## src/rtl/dmem_sort_ctrl.sv

```systemverilog
// dmem_sort_ctrl
//   In-place bubble sort sequencer sitting between the CPU load/store path and
//   the word-organised data memory (byte addressed, 32-bit words when B=8).
//   While idle every CPU memory signal passes straight through. While sorting
//   the controller owns both read ports and the write port and raises busy so
//   the CPU stalls. Sorts `count` words starting at `base_addr` into ascending
//   unsigned order and reports the number of swaps in swap_count.
//
//   Optional feature macro: DMEM_SORT_EARLY_EXIT_EN
//     defined   -> a pass that performs no swap ends the sort immediately
//     undefined -> always count-1 full passes
//
// Ports
//   clk, rst                : clock, synchronous active-high reset
//   start, base_addr, count : sort request (sampled only in IDLE)
//   busy, done, swap_count  : status (done is a one-cycle pulse)
//   cpu_*                   : CPU side of the memory path
//   mem_*                   : memory side of the memory path
module dmem_sort_ctrl #(
  parameter int B = 8,
  parameter int N = 8
) (
  input  logic           clk,
  input  logic           rst,
  input  logic           start,
  input  logic [N-1:0]   base_addr,
  input  logic [N-1:0]   count,
  output logic           busy,
  output logic           done,
  output logic [15:0]    swap_count,
  input  logic [N-1:0]   cpu_r_addr1,
  input  logic [N-1:0]   cpu_r_addr2,
  input  logic [N-1:0]   cpu_w_addr,
  input  logic [4*B-1:0] cpu_w_data,
  input  logic           cpu_write_en,
  input  logic           cpu_read_en,
  output logic [N-1:0]   mem_r_addr1,
  output logic [N-1:0]   mem_r_addr2,
  output logic [N-1:0]   mem_w_addr,
  output logic [4*B-1:0] mem_w_data,
  output logic           mem_write_en,
  output logic           mem_read_en,
  input  logic [4*B-1:0] mem_r_data1,
  input  logic [4*B-1:0] mem_r_data2,
  output logic [4*B-1:0] cpu_r_data1,
  output logic [4*B-1:0] cpu_r_data2
);

  localparam int W = 4 * B;

  typedef enum logic [2:0] {IDLE, CMP, WR_LO, WR_HI, FIN} state_t;

  state_t         state, state_nx;
  logic [N-1:0]   base_q, lim_q, j_q;
  logic [W-1:0]   wa_q, wb_q;
  logic [15:0]    swap_q;

  logic [N-1:0]   addr_lo, addr_hi;
  logic [N:0]     j_inc;
  logic           gt, adv, more_j, more_pass, stop_early;
  state_t         adv_nx;

  // Word pair under inspection; address math wraps modulo 2^N like the memory.
  assign addr_lo   = base_q + (j_q << 2);
  assign addr_hi   = addr_lo + N'(4);
  assign gt        = mem_r_data1 > mem_r_data2;
  assign adv       = (state == CMP && !gt) || (state == WR_HI);
  // Extra bit keeps j+1 from wrapping when lim is near the top of the range.
  assign j_inc     = {1'b0, j_q} + {{N{1'b0}}, 1'b1};
  assign more_j    = j_inc < {1'b0, lim_q};
  assign more_pass = lim_q > N'(1);

`ifdef DMEM_SORT_EARLY_EXIT_EN
  logic swapped_q;
  // The WR_HI of the final step counts as a swap for this pass.
  assign stop_early = !(swapped_q || state == WR_HI);
`else
  assign stop_early = 1'b0;
`endif

  // Where an advance leads: next compare in this pass, next pass, or done.
  always_comb begin
    adv_nx = FIN;
    if (more_j)                       adv_nx = CMP;
    else if (more_pass && !stop_early) adv_nx = CMP;
  end

  // State register
  always_ff @(posedge clk) begin
    if (rst) state <= IDLE;
    else     state <= state_nx;
  end

  // Next-state logic
  always_comb begin
    state_nx = state;
    case (state)
      IDLE:    if (start) state_nx = (count < N'(2)) ? FIN : CMP;
      CMP:     state_nx = gt ? WR_LO : adv_nx;
      WR_LO:   state_nx = WR_HI;
      WR_HI:   state_nx = adv_nx;
      FIN:     state_nx = IDLE;
      default: state_nx = IDLE;
    endcase
  end

  // Datapath registers
  always_ff @(posedge clk) begin
    if (rst) begin
      base_q <= '0;
      lim_q  <= '0;
      j_q    <= '0;
      wa_q   <= '0;
      wb_q   <= '0;
      swap_q <= '0;
`ifdef DMEM_SORT_EARLY_EXIT_EN
      swapped_q <= 1'b0;
`endif
    end else begin
      if (state == IDLE && start) begin
        base_q <= base_addr;
        lim_q  <= count - N'(1);
        j_q    <= '0;
        swap_q <= '0;
`ifdef DMEM_SORT_EARLY_EXIT_EN
        swapped_q <= 1'b0;
`endif
      end
      if (state == CMP && gt) begin
        wa_q <= mem_r_data1;
        wb_q <= mem_r_data2;
      end
      if (state == WR_HI) begin
        if (swap_q != 16'hFFFF) swap_q <= swap_q + 16'd1;
`ifdef DMEM_SORT_EARLY_EXIT_EN
        swapped_q <= 1'b1;
`endif
      end
      if (adv) begin
        if (more_j) begin
          j_q <= j_inc[N-1:0];
        end else begin
          // Pass boundary; lim also decrements on the way to FIN, which is harmless.
          j_q   <= '0;
          lim_q <= lim_q - N'(1);
`ifdef DMEM_SORT_EARLY_EXIT_EN
          swapped_q <= 1'b0;
`endif
        end
      end
    end
  end

  // Outputs and memory ownership mux
  always_comb begin
    busy         = (state == CMP) || (state == WR_LO) || (state == WR_HI);
    done         = (state == FIN);
    swap_count   = swap_q;
    cpu_r_data1  = mem_r_data1;
    cpu_r_data2  = mem_r_data2;
    mem_r_addr1  = cpu_r_addr1;
    mem_r_addr2  = cpu_r_addr2;
    mem_w_addr   = cpu_w_addr;
    mem_w_data   = cpu_w_data;
    mem_write_en = cpu_write_en;
    mem_read_en  = cpu_read_en;
    if (busy) begin
      // CPU strobes are dropped, not queued, while the sorter owns memory.
      mem_r_addr1  = addr_lo;
      mem_r_addr2  = addr_hi;
      mem_read_en  = (state == CMP);
      mem_w_addr   = (state == WR_HI) ? addr_hi : addr_lo;
      mem_w_data   = (state == WR_HI) ? wa_q : wb_q;
      mem_write_en = (state == WR_LO) || (state == WR_HI);
    end
    // No write may reach memory in a reset cycle, pass-through included.
    if (rst) mem_write_en = 1'b0;
  end

endmodule
```

## config.mk

```make
export PLATFORM = asap7
export DESIGN_NAME = dmem_sort_ctrl
export DESIGN_NICKNAME = d
export VERILOG_FILES = /design/src/rtl/dmem_sort_ctrl.sv
export SDC_FILE = /design/constraint.sdc
export NUM_CORES = 1
export LEC_CHECK = 0
export BUFFER_PORTS_ARGS = -buffer_cell BUFx4_ASAP7_75t_R
export CAP_MARGIN = 20
export CORE_MARGIN = 0.75
export CORE_UTILIZATION = 50
export CORNER = BC
export CTS_CLUSTER_DIAMETER = 40
export DETAILED_ROUTE_END_ITERATION = 10
export GPL_TIMING_DRIVEN = 0
export PLACE_DENSITY = 0.79
export SLEW_MARGIN = 20
export SYNTH_ARGS = -nofsm -noshare
export SYNTH_HDL_FRONTEND = slang
export SYNTH_SLANG_ARGS = --single-unit
```

## constraint.sdc

```tcl
# times in ps, capacitances in fF
create_clock -name clk -period 670 [get_ports clk]
set_input_delay 134 -clock clk [delete_from_list [all_inputs] [get_ports clk]]
set_output_delay 134 -clock clk [all_outputs]
set_load 5 [all_outputs]
```

# [After elaboration in Yosys (flattened, before gate mapping)]
# Cells that the tools add are included.
[op_classes] n_shift=0 n_div=0 bitwise_logic=0 n_mul=0 muxes=24 addsub=6 n_reduce_logical=10 magnitude_cmp=4 n_eq_ne=6
[op_table] operator="two-way mux 8 bit" n=10
[op_table] operator="two-way mux 32 bit" n=2
[op_table] operator="two-way mux 16 bit" n=3
[op_table] operator="greater-than comparator 32 bit" n=1
[op_table] operator="adder 16 x 1 -> 16 bit, second input constant" n=1
[op_table] operator="inequality test 16 bit, second input constant" n=1
[op_table] operator="subtractor 8 x 1 -> 8 bit, second input constant" n=2
[op_table] operator="two-way mux 3 bit" n=5
[op_table] operator="one-hot mux 3 bit (4 select lines)" n=1
[op_table] operator="adder 8 x 1 -> 9 bit, second input constant" n=1
[op_table] operator="less-than comparator 9 x 8 -> 1 bit" n=1
[op_table] operator="adder 8 x 3 -> 8 bit, second input constant" n=1
[op_table] operator="adder 8 bit" n=1
[op_table] operator="greater-than comparator 8 x 1 -> 1 bit, second input constant" n=1
[op_table] operator="less-than comparator 8 x 2 -> 1 bit, second input constant" n=1
[op_table] operator="equality test 3 x 2 -> 1 bit, second input constant" n=2
[op_table] operator="logical OR 1 bit" n=4
[op_table] operator="equality test 3 x 1 -> 1 bit, second input constant" n=1
[op_table] operator="equality test 3 bit, second input constant" n=1
[op_table] operator="logical AND 1 bit" n=3
[op_table] operator="logical NOT 3 bit" n=1
[op_table] operator="two-way mux 1 bit" n=3
[op_table] operator="inequality test 2 bit, second input constant" n=1
[op_table] operator="nonzero test 2 bit" n=1
[op_table] operator="logical NOT 1 bit" n=1
[word_totals] mem_count=0 register_bits=107 rom_bits=0 inputBits=141 latchBits=0 ramBits=0

# [Depth between registers and ports, before layout]
# Gate-level depths: netlist of run 1.
[depth] ltp_word=5 mapped_depth=12 depth_no_buf=11

# [Worst setup path before layout of run 1]
# OpenSTA, ideal clock, no wires.
[synth_path] path_kind="reg-to-output" from="register j_q[1]" to="output port mem_w_addr[7]" n_path_buf=1 path_stages_with_launch=12 t_arrival_ps=292.9 slack_ps=243.1 cell_sequence="DFFHQNx1 BUFx4f INVx1 FAx1 FAx1 INVx1 FAx1 INVx1 FAx1 AND3x1 XOR2x2 AO21x1"
[synth_via] elab_chain_cells=4
[synth_rtl] item="start: declaration" line_no="54" text="logic [N-1:0] base_q, lim_q, j_q;"
[synth_rtl] item="start signal: assignment" line_no="141" text="j_q <= j_inc[N-1:0];"
[synth_rtl] item="adder 8 bit (*)" line_no="64" text="assign addr_lo = base_q + (j_q << 2);"
[synth_rtl] item="adder 8 x 3 -> 8 bit" line_no="65" text="assign addr_hi = addr_lo + N'(4);"
[synth_rtl] item="two-way mux 8 bit (*)" line_no="172" text="mem_w_addr = (state == WR_HI) ? addr_hi : addr_lo;"
[synth_rtl] item="two-way mux 8 bit (*)" line_no="167" text="if (busy) begin"
[synth_rtl] item="end: declaration" line_no="39" text="output logic [N-1:0] mem_w_addr,"
# Every way passes the cells marked *; elsewhere a longest branch is shown, timed or not.

# [Worst setup path in the final report of run 1]
[layout_path] from="register j_q[1]" to="output port mem_r_addr2[7]"
[layout_via] elab_chain_cells=3
[layout_rtl] item="adder 8 bit" line_no="64"
[layout_rtl] item="adder 8 x 3 -> 8 bit" line_no="65"
[layout_rtl] item="two-way mux 8 bit" line_no="167"
[layout_rtl] item="end: declaration" line_no="38" text="output logic [N-1:0] mem_r_addr2,"
# No other way between the ends.

==> results of run 1 <==
## flip-flops by register name, indices dropped and copies added, names as in the netlist
name	cells
state	3
base_q	8
wa_q	32
wb_q	32
lim_q	8
j_q	8
swap_count	16
## cell families after synthesis
group | synth area share
AOI/OAI and AO/OA | 0.3080
xor gates and xnor gates | 0.07440
adders and majority gates | 0.009956
buffers and inverters | 0.1277
DFF | 0.2879
and+or+nand+nor | 0.1921
## stage by stage
| step | utilization | hold WS (ps) |
|---|---|---|
| after floorplan | - | 44.66 |
| after global placement | 0.6533 | 45.96 |
| after detailed placement | 0.6533 | 46.24 |
| after CTS | 0.6607 | 46.79 |
| after global routing | 0.6607 | 49.54 |
| final | 0.6607 | 47.06 |
## area by class of cell
class	instances	share of cell area
clock inverters	3	0.001855
repair buffers	278	0.2005
flip-flops and latches	107	0.2205
well taps	108	0.02226
plain buffers	118	0.06255
clock buffers	12	0.009480
multi-input cells	576	0.4476
inverters	114	0.03524
## cell usage in the layout (no fill, tap or decap), drive strengths merged, types with 2 or more instances in the layout
cell	n
AND3	22
AND4	5
OA22	7
BUF	408
OA21	18
AND2	32
AOI211	2
FA	4
AOI21	12
OR5	4
XNOR2	33
OA211	92
OR4	9
MAJ	2
DFFHQN	107
AO21	75
INV	117
OAI21	16
AOI22	4
NOR2	52
XOR2	17
OR2	13
NOR3	2
AO221	40
NAND2	60
AO32	10
OR3	31
AO22	8
## worst paths after layout
kind                             start              to  slack, ps  cells past startpoint
worst max-delay path            j_q[1]  mem_r_addr2[7]        156                     12
worst min register to register  j_q[7]          j_q[7]         47                      2
worst max register to register  j_q[2]        lim_q[4]        351                     10
worst min-delay path            j_q[7]          j_q[7]         47                      2
## worst max-delay path, stage by stage (launching register included)
cell and delay [ps]:
DFFHQNx1 39, BUFx4f 20, INVx1 20, FAx1 24, FAx1 21, INVx1 13, FAx1 17, INVx1 13
FAx1 74, NAND2x1 26, XNOR2x2 28, AO21x1 14, BUFx4 21
## power breakdown
part / internal [mW] / total (mW) / switching, mW
Combinational: 0.203 / 0.402 / 0.199
Sequential: 0.276 / 0.293 / 0.0174
Clock: 0.0510 / 0.134 / 0.0826
## layer usage
| metal | vias to the layer above | share of wire | routed length, um | track usage |
|---|---|---|---|---|
| M3 | 683 | 0.45 | 1289 | 0.2473 |
| M1 | 3688 | - | - | - |
| M5 | 0 | 0.043 | 123 | 0.04038 |
| M2 | 4986 | 0.37 | 1049 | 0.2978 |
| M6 | 0 | 0 | 0 | 0 |
| M7 | - | 0 | 0 | 0 |
| M4 | 144 | 0.14 | 408 | 0.05878 |
==> results by group, run 1 <==
Outcome
  – Status: completed

Drt
  – Vias after detailed routing: approximately 9500
  – First drt pass iteration count: 4
  – Vias per cell: between 7 and 8
  – WL final: 2871 um
  – Wire per inst: about 2.2 um
  – Antenna Nets Post-Route: 0
  – DRT iter0 DRCs: 291
  – Drt drc: 0

Job
  – Max cap viols: 0

Final layout
  – Area growth from synthesis to layout: 30.57%
  – Multi-input combinational cell area: 63.34 um^2
  – Fin area: 141.5 um^2
  – Nets: 1349
  – Layout Cells excl Fill: ~1300
  – # fillers: 1230
  – Share of cells above drive strength 1: 0.5190
  – N_diodes: 0
  – Register Area: between 30 and 40 um^2

Timing
  – Part of the cycle the worst path needs: 0.7675
  – Unrepaired setup endpoints after global routing: no
  – Max frequency: 1945 MHz
  – Min Tclk post-route: a little over 500 ps
  – Setup TNS: 0 ps
  – Final worst setup slack: 155.8 ps
  – Final Hold Vio Count: 0
  – Rel. slew slack: 0.7091
  – Final max-slew violation count: 0
  – Least-Margin Pin Slew: ~93 ps
  – Clock skew: about 3.5 ps
  – Final setup fails: 0

Synth
  – Mapped Nets: between 1000 and 1500
  – Async set-or-reset flop fraction in the synthesized netlist: 0
  – Syn. warnings: 1
  – Mapped Cells: roughly 900
  – Top cells by count, synth: INVx1, BUFx2, DFFHQNx1
  – Synthesized area per cell: around 0.12 um^2
  – FF+latch count, synth: roughly 110
  – Synth top area share: 0.2879
  – Yosys cell types: 40
  – Top cell type by total area after synthesis: DFFHQNx1
  – Area contributors post-synth: DFFHQNx1, OA211x2, BUFx2
  – Sequential share of the synthesized area: 0.2879
  – Most common cell in the netlist: INVx1
  – Netlist Area Pre-Place: between 100 and 150 um^2
  – Top_reg_cell synth: DFFHQNx1

Worst setup path
  – Crit path max fanout: 10
  – Critical Path RT: roughly 540 ps
  – CP arrival: 380 ps
  – Crit start category: register
  – Crit path capture type: output pin
  – Crit Path Class: register to output pin

Clocking
  – Clock transition at the registers of the reported paths: 23 ps
  – Hold Buf Count CTS: 0
  – PostCTS Resize Cnt: 0
  – CTS tree: done
  – Clk root buf: BUFx4
  – CTS H-Tree Depth: 3
  – Clock buffer count from CTS: 9
  – Setup Fix Bufs, Post-CTS: 0
  – # clock sinks: between 100 and 150
  – Clock buffer depth: 2
  – Worst skew pair latency: about 50 ps

Floorplan
  – Core Area: ~210 um^2
  – Initial Util: 0.5061
  – Die X: roughly 16 um
  – Row cnt: 54
  – Boundary Pins: around 280
  – Die area: between 200 and 300 um^2
  – Die Ht: roughly 16 um

Global route
  – First-pass GRT wire length: roughly 4500 um
  – Vias in the first global route: between 9000 and 10000
  – Largest net degree at the start of global routing: 17
  – Grt ovf: 0
  – GRT Overall Usage: 0.1313

Place
  – Detail Placement HPWL: ~2300 um
  – Dpl ws: 212.1 ps
  – DP Cell Count: 1301
  – Post-DP Area: between 100 and 150 um^2
  – Gpl congestion: ~0.57
  – PortBufs: roughly 280

Pwr
  – Overall power: 0.8292 mW
  – VDD IR max: 1908 uV
  – Leakage: approximately 91 nW
  – PD cells: 5860 nW/um^2

Hold path
  – Worst hold path class: register to register
Power figures use the tool's default switching activity.
==> run 2: changes to the inputs <==
Settings changed: ABC_AREA from default to 1, PLACE_DENSITY 0.79 to 0.78.
Clock period 670 ps to 510 ps, I/O delays scaled along.
==> results by group, run 2 <==
Outcome
  – Status: completed (unchanged)

Synth
  – Yosys cell types: 37 (was 40)
  – Area contributors post-synth: DFFHQNx1, AOI21x1, OA21x2 (was DFFHQNx1, OA211x2, BUFx2)
  – Async set-or-reset flop fraction in the synthesized netlist: 0 (unchanged)
  – Top cell type by total area after synthesis: DFFHQNx1 (unchanged)
  – Synthesized area per cell: 0.1142 um^2 (was 0.1184 um^2)
  – Mapped Nets: 1229 (was 1060)
  – Syn. warnings: 1 (unchanged)
  – Mapped Cells: 1084 (was 915)
  – Sequential share of the synthesized area: 0.2521 (was 0.2879)
  – Top_reg_cell synth: DFFHQNx1 (unchanged)
  – Synth top area share: 0.2521 (was 0.2879)
  – FF+latch count, synth: 107 (unchanged)
  – Most common cell in the netlist: INVx1 (unchanged)
  – Netlist Area Pre-Place: 123.8 um^2 (was 108.4 um^2)
  – Top cells by count, synth: INVx1, AOI21x1, DFFHQNx1 (was INVx1, BUFx2, DFFHQNx1)

Drt
  – Vias per cell: 6.790 (was 7.220)
  – Antenna Nets Post-Route: 0 (unchanged)
  – DRT iter0 DRCs: 226 (was 291)
  – First drt pass iteration count: 4 (unchanged)
  – WL final: 2989 um (was 2871 um)
  – Wire per inst: 1.999 um (was 2.182 um)
  – Routed wl M3: 1473 um (was 1289 um)
  – M2 WL: 1102 um (was 1049 um)
  – Vias after detailed routing: 10151 (was 9501)
  – M4 wire length: 318 um (was 408 um)
  – Drt drc: 0 (unchanged)

Final layout
  – N_diodes: 0 (unchanged)
  – Nets: 1519 (was 1349)
  – Highest-count cells in the layout ignoring fill and taps: BUFx4, INVx1, AOI21x1 (was BUFx4, INVx1, BUFx2)
  – Area growth from synthesis to layout: 27.80% (was 30.57%)
  – # fillers: 1396 (was 1230)
  – Commonest non-fill, non-tap cell in the layout: BUFx4 (unchanged)
  – Share of cells above drive strength 1: 0.4278 (was 0.5190)
  – Fin area: 158.2 um^2 (was 141.5 um^2)
  – Core Util, Final: 0.6428 (was 0.6607)

Timing
  – Final Hold Vio Count: 0 (unchanged)
  – Final max-slew violation count: 0 (unchanged)
  – Least-Margin Pin Slew: 88.60 ps (was 93.10 ps)
  – Rel. slew slack: 0.7231 (was 0.7091)
  – Part of the cycle the worst path needs: 0.9570
  – Final setup fails: 0 (unchanged)
  – Clock skew: 4.175 ps (was 3.489 ps)
  – Hold Slack: 41.19 ps (was 47.06 ps)
  – Max frequency: 2049 MHz
  – Unrepaired setup endpoints after global routing: no (unchanged)
  – Min Tclk post-route: between 400 and 500 ps
  – Setup TNS: 0 ps (unchanged)
  – Final worst setup slack: 21.93 ps (was 155.8 ps)

Worst setup path
  – Crit start category: register (unchanged)
  – RR Startpoint: j_q[3] (was j_q[2])
  – Crit path capture type: output pin (unchanged)
  – Crit path from: j_q[1] (unchanged)
  – CP arrival: 386 ps (was 380 ps)
  – Crit Path Class: register to output pin (unchanged)
  – Crit path max fanout: 5 (was 10)
  – Critical Path RT: 408 ps (was 536 ps)

Hold path
  – Worst hold path class: register to register (unchanged)
  – Min-delay src: swap_count[15] (was j_q[7])

Clocking
  – CTS tree: done (unchanged)
  – Setup Fix Bufs, Post-CTS: 0 (unchanged)
  – PostCTS Resize Cnt: 0 (unchanged)
  – Hold Buf Count CTS: 0 (unchanged)
  – CTS H-Tree Depth: 3 (unchanged)
  – Clock buffer depth: 2 (unchanged)
  – Clock transition at the registers of the reported paths: 25 ps (was 23 ps)
  – Clock buffer count from CTS: 9 (unchanged)
  – Clk root buf: BUFx4 (unchanged)
  – # clock sinks: 107 (unchanged)
  – Worst skew pair latency: 52 ps (was 50 ps)

Floorplan
  – Die X: 17.23 um (was 16.22 um)
  – Initial Util: 0.5030 (was 0.5061)
  – Boundary Pins: 281 (unchanged)
  – Die area: 297.0 um^2 (was 263.2 um^2)
  – Row cnt: 58 (was 54)
  – Die Ht: 17.23 um (was 16.22 um)
  – Core Area: 246.1 um^2 (was 214.2 um^2)

Pwr
  – Cell internal pwr: 0.7769 mW (was 0.5299 mW)
  – PD cells: 8126 nW/um^2 (was 5860 nW/um^2)
  – Share of total power in the clock network: 0.166 (was 0.161)
  – Sw Pwr: 0.5084 mW (was 0.2993 mW)
  – Leakage: 101.5 nW (was 90.64 nW)
  – Gate power share: 0.520 (was 0.485)
  – Switching Fraction: 0.3956 (was 0.3609)
  – VDD IR max: 3447 uV (was 1908 uV)
  – Sequential Power Share: 0.314 (was 0.354)

Job
  – Max cap viols: 0 (unchanged)

Global route
  – Largest net degree at the start of global routing: 19 (was 17)
  – GRT Overall Usage: 0.1218 (was 0.1313)
  – Vias in the first global route: 9851 (was 9021)
  – Grt ovf: 0 (unchanged)
  – First-pass GRT wire length: 4731 um (was 4476 um)

Place
  – Post-DP Area: 155.6 um^2 (was 139.9 um^2)
  – Gpl congestion: 0.5650 (was 0.5718)
  – Dpl ws: 80.09 ps (was 212.1 ps)
  – Detail Placement HPWL: 2483 um (was 2290 um)
  – PortBufs: 279 (was 278)
-- run 2: cell count changes after synthesis, moves of 21 or more --
cell	before	now
AND3x1	22	56
INVx1	114	186
AOI21x1	12	113
BUFx2	113	92
NOR2x1	51	82
NAND2x1	60	86
AO21x1	75	41
OR3x1	30	5
OA211x2	92	10
OA21x2	18	85
OAI21x1	16	39
-- run 2: through the flow --
step                      total power [mW]  cells
after detailed placement             1.085   1479
final                                1.285   1495
after CTS                            1.288   1495
after floorplan                     0.8958   1084
after global placement               1.081   1479
after global routing                 1.322   1495
-- run 2: final timing paths --
kind	endpoint	depth (start not counted)	slack, ps
worst max-delay path	mem_w_addr[7]	12	22
worst min-delay path	swap_count[15]	1	41
worst max register to register	lim_q[5]	13	222
worst min register to register	swap_count[15]	1	41
-- run 2: per-layer routing --
layer | part of all wire | GRT usage | up-vias
M7 | 0 | 0 | -
M6 | 0 | 0 | 0
M5 | 0.031 | 0.02639 | 0
M4 | 0.11 | 0.04629 | 143
M3 | 0.49 | 0.2549 | 595
M2 | 0.37 | 0.2631 | 5364
M1 | - | - | 4049
-- run 2: final cells by class --
cell class | instances | area (um^2) | share of cell area
clock inverter | 4 | 0.8456 | 0.005346
timing repair buffer | 279 | 28.47 | 0.1800
buffer | 115 | 10.31 | 0.06517
sequential | 107 | 31.20 | 0.1973
inverter | 188 | 8.252 | 0.05217
multi-input combinational | 674 | 74.01 | 0.4679
tap | 116 | 3.383 | 0.02138
clock buffer | 12 | 1.706 | 0.01078
-- run 2: power groups by stage --
stage,clock network (mW),logic (mW),registers [mW]
after floorplan,0,0.483,0.413
after global placement,0,0.666,0.416
after detailed placement,0,0.669,0.416
after CTS,0.215,0.670,0.403
after global routing,0.224,0.693,0.406
final,0.214,0.669,0.403
-- run 2: worst max-delay path, stage by stage, from the launching register on --
cell      delay [ps]
DFFHQNx1          59
INVx1             29
FAx1              26
FAx1              21
INVx1             12
FAx1              17
INVx1             13
FAx1              54
AND3x1            28
XNOR2x2           29
NOR2x1             7
OA22x2            17
BUFx4             21
-- run 2: cells by family after synthesis --
family | after synthesis | synth area share
buffers and inverters | 303 | 0.1500
AOI/OAI and AO/OA | 336 | 0.3086
xor gates and xnor gates | 45 | 0.05831
DFF | 107 | 0.2521
adders and majority gates | 7 | 0.009777
and+or+nand+nor | 286 | 0.2212
==> run 3: changes to the inputs <==
Settings changed: CORE_UTILIZATION 50 to 49, PLACE_DENSITY 0.78 to 0.79.
Clock period 510 ps to 410 ps, I/O delays scaled along.
==> results by group, run 3 (synthesized netlist as in run 2, its figures left out) <==
Timing
  – Setup TNS: -29.05 ps (was 0 ps)
  – Min Tclk post-route: around 420 ps
  – Final Hold Vio Count: 0 (unchanged)
  – Clock skew: 3.961 ps (was 4.175 ps)
  – Part of the cycle the worst path needs: 1.031
  – Least-Margin Pin Slew: 68.65 ps (was 88.60 ps)
  – Unrepaired setup endpoints after global routing: yes (was no)
  – Final worst setup slack: -12.75 ps (was 21.93 ps)
  – Max frequency: 2365 MHz
  – Final max-slew violation count: 0 (unchanged)
  – Final setup fails: 4 (was 0)
  – Rel. slew slack: 0.7855 (was 0.7231)

Final layout
  – Core Util, Final: 0.6407 (was 0.6428)
  – Highest-count cells in the layout ignoring fill and taps: BUFx4, INVx1, AOI21x1 (unchanged)
  – Fin area: 159.3 um^2 (was 158.2 um^2)
  – Register Area: 31.23 um^2 (was 31.20 um^2)
  – # fillers: 1371 (was 1396)
  – Commonest non-fill, non-tap cell in the layout: BUFx4 (unchanged)
  – Area growth from synthesis to layout: 28.71% (was 27.80%)
  – Multi-input combinational cell area: 74.07 um^2 (was 74.01 um^2)
  – Nets: 1526 (was 1519)
  – Layout Cells excl Fill: 1501 (was 1495)
  – Share of cells above drive strength 1: 0.4332 (was 0.4278)
  – N_diodes: 0 (unchanged)

Pwr
  – Leakage: 102.9 nW (was 101.5 nW)
  – Overall power: 1.643 mW (was 1.285 mW)
  – Share of total power in the clock network: 0.184 (was 0.166)
  – Switching Fraction: 0.3826 (was 0.3956)
  – PD cells: 10320 nW/um^2 (was 8126 nW/um^2)
  – VDD IR max: 4205 uV (was 3447 uV)
  – Sequential Power Share: 0.305 (was 0.314)
  – Gate power share: 0.511 (was 0.520)
  – Cell internal pwr: 1.015 mW (was 0.7769 mW)
  – Sw Pwr: 0.6287 mW (was 0.5084 mW)

Worst setup path
  – Crit path capture type: output pin (unchanged)
  – CP arrival: 341 ps (was 386 ps)
  – Crit path max fanout: 3 (was 5)
  – Worst R2R Path Depth: 13 (unchanged)
  – Crit start category: register (unchanged)
  – RR Startpoint: j_q[3] (unchanged)
  – FF-to-FF setup slack: 118 ps (was 222 ps)
  – Critical Path RT: 328 ps (was 408 ps)
  – RR Endpoint: lim_q[4] (was lim_q[5])
  – Crit Path Class: register to output pin (unchanged)

Drt
  – WL final: 3014 um (was 2989 um)
  – Antenna Nets Post-Route: 0 (unchanged)
  – Vias per cell: 6.756 (was 6.790)
  – DRT iter0 DRCs: 198 (was 226)
  – Vias after detailed routing: 10141 (was 10151)
  – M2 WL: 1096 um (was 1102 um)
  – Routed wl M3: 1469 um (was 1473 um)
  – First drt pass iteration count: 4 (unchanged)
  – Wire per inst: 2.008 um (was 1.999 um)
  – M4 wire length: 326 um (was 318 um)
  – Drt drc: 0 (unchanged)

Global route
  – Largest net degree at the start of global routing: 18 (was 19)
  – First-pass GRT wire length: 4728 um (was 4731 um)
  – GRT Overall Usage: 0.1210 (was 0.1218)
  – Grt ovf: 0 (unchanged)
  – Vias in the first global route: 9688 (was 9851)

Floorplan
  – Die Ht: 17.39 um (was 17.23 um)
  – Boundary Pins: 281 (unchanged)
  – Row cnt: 58 (unchanged)
  – Core Area: 248.6 um^2 (was 246.1 um^2)
  – Initial Util: 0.4978 (was 0.5030)
  – Die X: 17.39 um (was 17.23 um)
  – Die area: 302.5 um^2 (was 297.0 um^2)

Clocking
  – Clock transition at the registers of the reported paths: 24 ps (was 25 ps)
  – Worst skew pair latency: 51 ps (was 52 ps)
  – CTS H-Tree Depth: 3 (unchanged)
  – # clock sinks: 107 (unchanged)
  – CTS tree: done (unchanged)
  – Clk root buf: BUFx4 (unchanged)
  – Clock buffer depth: 2 (unchanged)
  – Clock buffer count from CTS: 9 (unchanged)

Place
  – Post-DP Area: 155.6 um^2 (unchanged)
  – Gpl congestion: 0.5806 (was 0.5650)
  – DP Cell Count: 1479 (unchanged)
  – PortBufs: 279 (unchanged)
  – Detail Placement HPWL: 2495 um (was 2483 um)

Hold path
  – Worst hold path class: register to register (unchanged)
  – Min-delay src: swap_count[3] (was swap_count[15])
  – Worst hold endpoint: swap_count[3] (was swap_count[15])
  – Cells on Worst Hold Path: 1 (unchanged)

Job
  – Max cap viols: 0 (unchanged)

Outcome
  – Status: finished with violations (was completed)
  – Failing checks: negative setup slack
run 3: changes by cell type in the layout (fill, tap and decap cells not counted), sizes merged:
cell     delta
CKINVDC     -1
BUF         +8
INV         -1
run 3: cell type report:
type / count / area share
buffer: 114 / 0.06379
clock inverter: 2 / 0.002654
clock buffer: 13 / 0.01446
timing repair buffer: 287 / 0.1849
multi-input combinational: 674 / 0.4649
sequential: 107 / 0.1960
tap: 116 / 0.02123
inverter: 188 / 0.05199
run 3: metrics by stage:
step | setup WS (ps) | hold WS [ps]
2_1_floorplan | 31.21 | 38.63
6_report | -12.75 | 43.17
3_3_place_gp | 3.290 | 39.68
5_1_grt | -26.49 | 44.58
3_5_place_dp | 0.04835 | 42.09
4_1_cts | -17.55 | 42.95
run 3: how the worst max path moves through the flow:
stage                     slack (ps)       endpoint      start
final                            -13  mem_w_addr[7]  base_q[2]
after global placement             3  mem_w_addr[7]     j_q[1]
after CTS                        -18  mem_w_addr[7]     j_q[0]
after floorplan                   31  mem_w_addr[6]     j_q[1]
after global routing             -26  mem_w_addr[7]  base_q[2]
after detailed placement        0.05  mem_w_addr[7]     j_q[1]
run 3: power by group through the flow:
| stage | Clock (mW) | Combinational, mW | Sequential [mW] |
|---|---|---|---|
| 6_report | 0.302 | 0.840 | 0.502 |
| 5_1_grt | 0.314 | 0.870 | 0.505 |
| 4_1_cts | 0.303 | 0.842 | 0.501 |
| 3_5_place_dp | 0 | 0.831 | 0.518 |
| 3_3_place_gp | 0 | 0.827 | 0.517 |
| 2_1_floorplan | 0 | 0.600 | 0.514 |
run 3: critical path, stage by stage, from the launching register on:
cell,delay [ps]
DFFHQNx2,52
NOR2x2,12
FAx1,19
FAx1,20
INVx1,12
FAx1,17
INVx1,13
FAx1,19
XOR2x2,31
XOR2x2,25
XNOR2x2,28
NOR2x1,7
OA22x2,19
BUFx6f,14
run 3: per-layer routing:
metal	part of all wire	vias to the layer above	GRT usage
M5	0.040	2	0.03387
M7	0	-	0
M3	0.49	627	0.2491
M1	-	4062	-
M6	0	0	0
M4	0.11	150	0.03865
M2	0.36	5300	0.2665
run 3: what timing repair did:
item | CTS | global route
resized for setup | 13 | 2
hold buffers | 0 | 0
pin swaps | 9 | 8
endpoints found under the setup margin | 9 | 6
setup buffers | 7 | 1
